[src/rtl/sr_flag_arbiter.sv]
// rtl/sr_flag_arbiter.sv - round-robin arbitrated bank of SR flag bits with illegal-command trap
module sr_flag_arbiter #(
  parameter int NREQ  = 4,
  parameter int RW    = 2,
  parameter int NFLAG = 8,
  parameter int IW    = 3
) (
  input  logic                 clk,
  input  logic                 rst,
  input  logic [NREQ-1:0]      req,
  input  logic [2*NREQ-1:0]    op,
  input  logic [IW*NREQ-1:0]   idx,
  output logic [NFLAG-1:0]     flags,
  output logic [NREQ-1:0]      gnt,
  output logic                 err,
  output logic [RW-1:0]        err_src,
  output logic [7:0]           err_cnt
);

  logic [RW-1:0]   ptr;
  logic [NREQ-1:0] elig;
  logic            found;
  logic [RW-1:0]   win;
  logic [RW-1:0]   cand;
  logic [1:0]      win_op;
  logic [IW-1:0]   win_idx;

  // Pick the first eligible requester at or after ptr; the just-granted one sits out a cycle.
  always_comb begin
    elig  = req & ~gnt;
    found = 1'b0;
    win   = '0;
    cand  = '0;
    for (int k = 0; k < NREQ; k++) begin
      cand = ptr + RW'(k);
      if (!found && elig[cand]) begin
        found = 1'b1;
        win   = cand;
      end
    end
    win_op  = op[2*win +: 2];
    win_idx = idx[IW*win +: IW];
  end

  // Apply the winner's command, advance the pointer and trap S=R=1 without touching the flag.
  always_ff @(posedge clk or negedge rst) begin
    if (!rst) begin
      flags   <= '0;
      gnt     <= '0;
      err     <= 1'b0;
      err_src <= '0;
      err_cnt <= '0;
      ptr     <= '0;
    end else begin
      gnt <= '0;
      err <= 1'b0;
      if (found) begin
        gnt <= NREQ'(1) << win;
        ptr <= win + RW'(1);
        case (win_op)
          2'b10:   flags[win_idx] <= 1'b1;
          2'b01:   flags[win_idx] <= 1'b0;
          2'b11: begin
            err     <= 1'b1;
            err_src <= win;
            if (err_cnt != 8'hFF) err_cnt <= err_cnt + 8'd1;
          end
          default: ;
        endcase
      end
    end
  end

endmodule

[config.mk]
export PLATFORM = ihp-sg13g2
export DESIGN_NAME = sr_flag_arbiter
export DESIGN_NICKNAME = d
export VERILOG_FILES = /design/src/rtl/sr_flag_arbiter.sv
export SDC_FILE = /design/constraint.sdc
export NUM_CORES = 1
export LEC_CHECK = 0
export BUFFER_PORTS_ARGS = -buffer_cell sg13g2_buf_2
export CAP_MARGIN = 20
export CORE_MARGIN = 20
export CORE_UTILIZATION = 40
export DETAILED_ROUTE_END_ITERATION = 6
export GPL_ROUTABILITY_DRIVEN = 1
export MAX_ROUTING_LAYER = Metal4
export PLACE_DENSITY_LB_ADDON = 0.05
export REMOVE_ABC_BUFFERS = 1
export SYNTH_ARGS = -nofsm -noshare
export SYNTH_HDL_FRONTEND = slang
export SYNTH_SLANG_ARGS = --single-unit
[constraint.sdc]
create_clock -name clk -period 2 [get_ports clk]
set_input_delay 0.2 -clock clk [delete_from_list [all_inputs] [get_ports clk]]
set_output_delay 0.2 -clock clk [all_outputs]
set_load 0.01 [all_outputs]
Word-level counts from Yosys, hierarchy flattened
Cells that the tools add are included.
- word-level logic and storage cells: 63
- output and inout bits: 23
- register bits: 25
- magnitude comparators: 6
- $mul: 1
- reduce and logical (&&, ||, !) cells: 11
- $add $sub $neg: 5
- multiplexer cells: 22
- shift operators: 3
- eq/ne operators: 4
- bitwise logic cells: 5
- operators by type and width (kind ; number):
    8-bit one-hot mux with 2 select lines ; 1
    2-bit by 3-bit less-than comparator with 1-bit output (second input constant) ; 4
    12-bit by 5-bit indexed part select with 3-bit output ; 1
    1-bit 2-to-1 mux ; 11
    8-bit by 1-bit adder with 8-bit output (second input constant) ; 1
    8-bit AND ; 1
    1-bit binary-select mux with 2-bit select ; 4
    2-bit 2-to-1 mux ; 4
    8-bit inequality test (second input constant) ; 1
    8-bit inverter ; 1
    8-bit bitwise OR ; 1
    8-bit by 4-bit indexed part select with 2-bit output ; 1
    2-bit by 1-bit adder with 2-bit output (second input constant) ; 2
    2-bit adder (second input constant) ; 2
    4-bit AND ; 1
    2-bit equality test (second input constant) ; 2
    1-bit logical AND ; 4
    3-bit by 4-bit less-than comparator with 1-bit output (second input constant) ; 1
    2-bit by 2-bit multiplier with 4-bit output (first input constant) ; 1
    4-bit 2-to-1 mux ; 1
    4-bit inverter ; 1
    2-bit AND reduction ; 2
    1-bit by 2-bit left shift with 4-bit output (first input constant) ; 1
    1-bit demux with 3-bit select ; 1
    other kinds (5) ; 7

Depth between registers and ports, before layout
Gate-level depths: netlist of the first run.
- depth in word-level cells: 23
- mapped depth: 10
- gate-level depth less buffers: 7

Worst setup path before layout of the first run
Ideal clock, no wire load.
- path type: register to register
- start: register gnt[0]
- end: register flags[0]
- required time: 1.873 ns
- arrival: 1.199 ns
- stages on the path, launching flop included: 9
- path slack: 0.674 ns
- setup time: 0.127 ns
- cell sequence: dfrbpq_1 -> nand2b_1 -> o21ai_1 -> a22oi_1 -> buf_8 -> mux4_1 -> nand3_1 -> o21ai_1 -> a21oi_1
- cells in the longest elaborated chain, start to end: 23
- elaborated cells on any way between the ends: 40
- those cells by class: mul (1); order compare (2); eq/ne (2); shift (2); mux (19); bitwise (5); reduce/logical (9)
- RTL lines (item ; RTL line ; text):
    start: declaration ; 14 ; output logic [NREQ-1:0] gnt,
    start signal: assignment ; 58 ; gnt <= NREQ'(1) << win;
    4-bit inverter (*) ; 30 ; elig = req & ~gnt;
    4-bit AND (*) ; 30 ;
    1-bit binary-select mux with 2-bit select ; 36 ; if (!found && elig[cand]) begin
    1-bit 2-to-1 mux (not written as such) ; 36 ;
    1-bit 2-to-1 mux ; 36 ;
    1-bit zero test ; 36 ;
    1-bit logical AND ; 36 ;
    1-bit 2-to-1 mux ; 36 ;
    (+7 left out) ; - ;
    12-bit by 5-bit indexed part select with 3-bit output ; 42 ; win_idx = idx[IW*win +: IW];
    3-bit by 4-bit less-than comparator with 1-bit output (not written as such) / 3-bit by 1-bit greater-or-equal comparator with 1-bit output (equally long branches) ; 61, 62 ;
    1-bit logical AND (not written as such) ; 61, 62 ;
    1-bit 2-to-1 mux (not written as such) ; 61, 62 ;
    1-bit demux with 3-bit select ; 61, 62 ;
    8-bit inverter (no line) ; - ;
    8-bit AND (no line) ; - ;
    8-bit one-hot mux with 2 select lines ; 60 ; case (win_op)
    end signal: assignment ; 48 ; flags <= '0;
    end signal: indexed assignment ; 61 ; 2'b10: flags[win_idx] <= 1'b1;
    end signal: indexed assignment ; 62 ; 2'b01: flags[win_idx] <= 1'b0;
    end: declaration ; 13 ; output logic [NFLAG-1:0] flags,
Mark *: on every way between the ends. The rest lies on a longest branch, timed or not. The select of a mux whose other input is x is not followed.
A chain may end at the register's enable or synchronous reset.

Worst setup path after layout of the first run
- start: register gnt[0]
- end: register flags[6]
The elaborated chain is that of the path after synthesis.

==> results of run 1 <==
==> Yosys cell counts (all sizes together) <==
| cell | count | share of area, % |
|---|---|---|
| and3 | 2 | 0.83 |
| mux2 | 16 | 10 |
| a221oi | 1 | 0.47 |
| and2 | 6 | 1.8 |
| a22oi | 9 | 3.2 |
| nand4 | 1 | 0.36 |
| nand3b | 2 | 0.83 |
| or2 | 8 | 2.4 |
| xnor2 | 4 | 1.9 |
| nor2 | 8 | 1.9 |
| nor3 | 7 | 2.6 |
| a21oi | 22 | 6.5 |
| nand2b | 12 | 3.6 |
| nand3 | 5 | 1.5 |
| buf | 7 | 3.1 |
| inv | 17 | 3.0 |
| xor2 | 2 | 0.95 |
| dfrbpq | 25 | 40 |
| nand2 | 8 | 1.9 |
| nor4 | 2 | 1.1 |
| o21ai | 14 | 4.2 |
| mux4 | 4 | 5.0 |
| nor2b | 9 | 3.0 |
==> how the worst max path moves through the flow <==
stage	startpoint	to	slack, ns	depth (start not counted)
final	gnt[0]$_DFF_PN0_	flags[6]$_DFFE_PN0P_	0.26	9
after global placement	req[2]	flags[1]$_DFFE_PN0P_	0.24	9
after global routing	gnt[0]$_DFF_PN0_	flags[3]$_DFFE_PN0P_	0.07	9
after detailed placement	req[2]	flags[0]$_DFFE_PN0P_	0.16	9
after floorplan	gnt[0]$_DFF_PN0_	err_src[0]$_DFFE_PN0P_	0.003	6
after CTS	gnt[0]$_DFF_PN0_	flags[6]$_DFFE_PN0P_	0.23	9
==> stage by stage <==
step,hold slack [ns],total power [W]
after floorplan,0.291,0.00171
after global placement,0.279,0.00198
after detailed placement,0.281,0.00201
after CTS,0.194,0.00222
after global routing,0.193,0.00234
final,0.197,0.00220
==> sequential cells by signal, summed over array words and instances (netlist names) <==
register  count
err_cnt       8
err_src       2
flags         8
gnt           4
ptr           2
err           1
==> power by group <==
group	internal (W)	switching, W	total [W]
combinational	0.000480	0.000496	0.000975
sequential	0.000923	0.0000906	0.00101
clock	0.0000970	0.000112	0.000209
total	0.00150	0.000698	0.00220
==> cells in the final DEF (no fill, tap or decap), drive strengths merged, types with 4 or more instances in the layout <==
cell    instances
buf            66
dfrbpq         25
a21oi          22
inv            20
mux2           16
o21ai          14
nand2b         12
a22oi           9
nor2b           9
nand2           8
nor2            8
or2             8
nor3            7
and2            6
nand3           5
mux4            4
xnor2           4
==> per-layer routing <==
layer | vias to the layer above | part of all wire, % | GRT usage [%]
Metal5 | - | 0 | -
Metal4 | 0 | 1.8 | 0
Metal3 | 20 | 45 | 8.91
Metal2 | 649 | 53 | 14.0
Metal1 | 811 | - | -
==> cell type report <==
| type | instances | area (sq um) | area share (%) |
|---|---|---|---|
| clock inverters | 3 | 16.3 | 0.456 |
| repair buffers | 61 | 530 | 14.8 |
| flip-flops and latches | 25 | 1220 | 34.2 |
| inverters | 17 | 92.5 | 2.58 |
| clock buffers | 5 | 72.6 | 2.03 |
| multi-input cells | 142 | 1650 | 45.9 |
==> cell families after synthesis <==
logic type,Yosys count,share of synthesized area [%]
compound gates,46,14.4
xor+xnor,6,2.85
buf+inv,24,6.11
flops,25,40.1
mux,20,15.0
simple gates,70,21.7
==> flow_metrics.env, run 1 <==
export IMPL_wl_per_cell_um=25.0
export IMPL_reg2reg_from="gnt[0]$_DFF_PN0_"
export IMPL_path_max_fanout=8
export IMPL_final_util_pct=49.6
export IMPL_clock_fmax_ghz=0.573
export IMPL_clockRootBuffer="buf_4"
export IMPL_status="complete, no violations"
export IMPL_cts_path_max_buffers=2
export IMPL_antenna_cells=0
export IMPL_numCtsBuffers=5
export IMPL_synthCells=191
export IMPL_antenna_found_initial=0
export IMPL_grt_overflow_total=0
export IMPL_routed_wl_mm=6.34
export IMPL_io_pins=49
export IMPL_post_route_cell_area_sq_um=3580
export IMPL_place_congestion=0.623
export IMPL_rows=22
export IMPL_die_area_sq_um=16200
export IMPL_avgSynthCellArea_sq_um=16.0
export IMPL_wl_metal3_mm=2.83
export IMPL_grt_pass1_vias=1609
export IMPL_clkTransAtPathRegs_ns=0.05
export IMPL_initial_utilization_pct=42.3
export IMPL_hold_class="in2async"
export IMPL_p_per_area_nw_per_um2=614
export IMPL_via_per_inst=5.85
export IMPL_r2r_slack_ns=0.26
export IMPL_fillers=436
export IMPL_p_leak_nw=244
export IMPL_drive_above_1_share_pct=26.5
export IMPL_required_ns=2.07
export IMPL_grt_start_max_net_pins=9
export IMPL_seq_area_frac_synth_pct=40.1
export IMPL_rsz0062_at_grt="no"
export IMPL_post_route_min_period_ns=1.74
export IMPL_setup_violations=0
export IMPL_dp_hpwl_mm=5.24
export IMPL_ant_nets=0
export IMPL_cp_end_kind="register"
export IMPL_r2r_end="flags[6]$_DFFE_PN0P_"
export IMPL_hold_buffers=0
export IMPL_drv_fanout=0
export IMPL_cpPeakStageDelay_ns=0.26
export IMPL_cp_num_buf_inv=2
export IMPL_peakVddDrop_v=0.00366
export IMPL_h_tree_depth=2
export IMPL_ctsResizeCount=0
export IMPL_nWellTaps=0
export IMPL_wirelength_metal2_mm=3.38
export IMPL_first_pass_iters=4
export IMPL_stdcell_count=253
export IMPL_cts_tree="built"
export IMPL_postCtsSetupBuffers=0
export IMPL_clkSinkCount=25
export IMPL_synth_cell_types=29
export IMPL_slew_headroom_pct=82.4
export IMPL_clk_latency_ns=0.20
export IMPL_cp_data_arrival_time_ns=1.81
export IMPL_worstMarginPinSlew_ns=0.441
export IMPL_drtIter0Drc=104
export IMPL_synthesis_area_sq_um=3060
export IMPL_worst_slack_ns=0.255
export IMPL_cpMaxStageDelayCell="a22oi_1"
export IMPL_die_height_um=127
export IMPL_setup_tns_ns=0
export IMPL_grt_util_all_layers_pct=7.75
export IMPL_min_period_over_period_pct=87.2
export IMPL_synth_seq_cells=25
export IMPL_dpl_cell_count=245
export IMPL_vias=1480
export IMPL_postPlaceCellArea_sq_um=3490
export IMPL_cp_start_kind="register"
export IMPL_nets=278
export IMPL_finalMaxSlewViolations=0
export IMPL_finalClockSkew_ns=0.00769
export IMPL_die_w_um=127
export IMPL_worstPathCellList="nand2b_1 -> o21ai_1 -> a22oi_1 -> buf_1 -> buf_1 -> mux2_2 -> mux2_1 -> o21ai_1 -> a21oi_1"
export IMPL_wl_metal4_um=117
export IMPL_areaGrowthSynthToFinish_pct=17.2
export IMPL_yosys_warnings=1
export IMPL_cap_violations=0
export IMPL_portBuffers=48
export IMPL_r2r_cells=9
export IMPL_grt_pass1_wl_mm=10.1
export IMPL_dp_slack_ns=0.158
export IMPL_path_delay_family="compound AO/OA/AOI/OAI gates"
export IMPL_hold_viol_final=0
export IMPL_drc=0
export IMPL_worstSetupPathType="reg2reg"
export IMPL_core_sq_um=7220
Note: power is estimated with default switching activity, not from simulation.
==> run 2, diff against run 1 <==
Settings changed: CORE_UTILIZATION 40 to 49.
Clock period 2 ns to 1.4 ns, I/O delays scaled along.
==> run 2 against run 1 <==
The flow now finishes with violations (setup timing). Clock power up 42%. Flip-flop and latch count unchanged. Utilization up 18 points. Via count up 12%. Design area up 13%. Register-to-register slack worse by 0.32 ns. Cell count up 13%. Fmax up 19%. Total power up 63%. Die area down 13%. Critical endpoint is now flags[2]$_DFFE_PN0P_.
==> flow_metrics.env, run 2 (same netlist as run 1, synthesis figures left out) <==
export IMPL_status="complete, but fails checks"
export IMPL_failed_checks="setup timing"
export IMPL_die_w_um=119
export IMPL_vias=1653
export IMPL_core_sq_um=5950
export IMPL_rsz0062_at_grt="yes"
export IMPL_setup_violations=13
export IMPL_r2r_cells=9
export IMPL_grt_start_max_net_pins=9
export IMPL_postPlaceCellArea_sq_um=3680
export IMPL_cp_start_kind="register"
export IMPL_mostFrequentLayoutCells="buf_2 (54), buf_1 (31), dfrbpq_1 (21), inv_1 (20), a21oi_1 (19)"
export IMPL_final_common_cell="buf_2"
export IMPL_cap_violations=0
export IMPL_required_ns=1.47
export IMPL_grt_pass1_vias=1689
export IMPL_drtIter0Drc=71
export IMPL_portBuffers=48
export IMPL_p_per_area_nw_per_um2=891
export IMPL_drv_fanout=0
export IMPL_peakVddDrop_v=0.00993
export IMPL_drive_above_1_share_pct=34.3
export IMPL_wirelength_metal2_mm=3.97
export IMPL_ant_nets=0
export IMPL_worstMarginPinSlew_ns=0.207
export IMPL_grt_util_all_layers_pct=9.04
export IMPL_cp_end_kind="register"
export IMPL_worstSetupPathType="reg2reg"
export IMPL_nets=311
export IMPL_wl_per_cell_um=24.1
export IMPL_finalMaxSlewViolations=0
export IMPL_p_leak_nw=149
export IMPL_drc=0
export IMPL_reg2reg_from="gnt[2]$_DFF_PN0_"
export IMPL_cts_path_max_buffers=2
export IMPL_grt_pass1_wl_mm=10.2
export IMPL_place_congestion=0.617
export IMPL_die_height_um=119
export IMPL_initial_utilization_pct=51.4
export IMPL_rows=20
export IMPL_numCtsBuffers=5
export IMPL_worst_slack_ns=-0.0668
export IMPL_antenna_found_initial=0
export IMPL_dp_hpwl_mm=5.40
export IMPL_via_per_inst=5.78
export IMPL_r2r_slack_ns=-0.07
export IMPL_hold_viol_final=0
export IMPL_cts_tree="built"
export IMPL_cp_data_arrival_time_ns=1.53
export IMPL_top_layer_used="Metal4"
export IMPL_h_tree_depth=2
export IMPL_first_pass_iters=4
export IMPL_post_route_min_period_ns=1.47
export IMPL_min_period_over_period_pct=105
export IMPL_wl_metal4_um=234
export IMPL_die_area_sq_um=14200
export IMPL_finalClockSkew_ns=0.00524
export IMPL_setup_tns_ns=-0.530
export IMPL_largestRegisters="err_cnt x8, flags x8, gnt x4"
export IMPL_antenna_cells=0
export IMPL_hold_buffers=0
export IMPL_r2r_end="flags[2]$_DFFE_PN0P_"
export IMPL_clock_fmax_ghz=0.682
export IMPL_clockRootBuffer="buf_4"
export IMPL_fillers=301
export IMPL_routed_wl_mm=6.90
export IMPL_clkSinkCount=25
export IMPL_wl_metal3_mm=2.70
export IMPL_io_pins=49
export IMPL_cp_startpoint="gnt[2]$_DFF_PN0_"
export IMPL_slew_headroom_pct=91.8
export IMPL_clkTransAtPathRegs_ns=0.05
export IMPL_nWellTaps=0
export IMPL_post_route_cell_area_sq_um=4030
export IMPL_hold_class="in2async"
export IMPL_grt_overflow_total=0
export IMPL_path_max_fanout=5
export IMPL_clk_latency_ns=0.19
export IMPL_areaGrowthSynthToFinish_pct=31.8
==> run 2: cell count changes in the layout (fill, tap and decap cells not counted), moves of 2 or more <==
cell,delta
buf_1,+18
buf_2,+6
buf_8,+6
dfrbpq_1,-4
dfrbpq_2,+4
a21oi_1,-3
a21oi_2,+3
buf_4,+3
nor3_1,-3
nor3_2,+3
nand2b_1,-2
nand2b_2,+2
nor2_1,-2
nor2_2,+2
==> run 2: final cells by class <==
type	count	area, sq um	area share, %
clock buffers	5	72.6	1.80
clock inverters	3	16.3	0.405
inverters	17	92.5	2.30
multi-input cells	142	1720	42.6
flip-flops and latches	25	1230	30.6
repair buffers	94	900	22.3
==> run 2: critical path: stages, from the launching register on <==
cell and delay (ns):
dfrbpq_2 0.20, nand2b_1 0.12, o21ai_1 0.12, a22oi_1 0.13, buf_8 0.12, mux4_1 0.25
nand3_1 0.11, buf_2 0.11, o21ai_1 0.10, a21oi_1 0.07
==> run 2: what timing repair did <==
action	4_1_cts	5_1_grt
setup buffers	7	10
resized for setup	7	22
pin swaps	9	12
endpoints found under the setup margin	10	15
==> run 2: metrics by stage <==
| step | setup WS [ns] | utilization (%) | hold slack, ns | total power, W | instances |
|---|---|---|---|---|---|
| 2_1_floorplan | -0.597 | - | 0.237 | 0.00244 | 184 |
| 4_1_cts | -0.00666 | 64.6 | 0.156 | 0.00340 | 278 |
| 3_5_place_dp | -0.0525 | 61.8 | 0.291 | 0.00303 | 263 |
| 3_3_place_gp | -0.0282 | 61.8 | 0.277 | 0.00297 | 263 |
| 6_report | -0.0668 | 67.7 | 0.160 | 0.00359 | 286 |
| 5_1_grt | -0.166 | 67.7 | 0.155 | 0.00378 | 286 |
==> run 2: metal layers <==
metal / GRT usage [%] / up-vias
Metal5: - / -
Metal4: 0 / 0
Metal2: 17.3 / 729
Metal3: 9.60 / 46
Metal1: - / 878
==> run 2: worst max-delay path by stage <==
stage | endpoint | depth (start not counted) | slack [ns]
final | flags[2]$_DFFE_PN0P_ | 9 | -0.07
after global routing | flags[2]$_DFFE_PN0P_ | 9 | -0.17
after CTS | flags[2]$_DFFE_PN0P_ | 9 | -0.007
after detailed placement | flags[7]$_DFFE_PN0P_ | 8 | -0.05
after global placement | flags[6]$_DFFE_PN0P_ | 8 | -0.03
after floorplan | err_src[0]$_DFFE_PN0P_ | 6 | -0.60
==> run 2: report_power, final <==
group	total [W]	internal, W	switching, W
clock network	0.000296	0.000139	0.000157
registers	0.00146	0.00133	0.000130
logic	0.00184	0.000996	0.000839
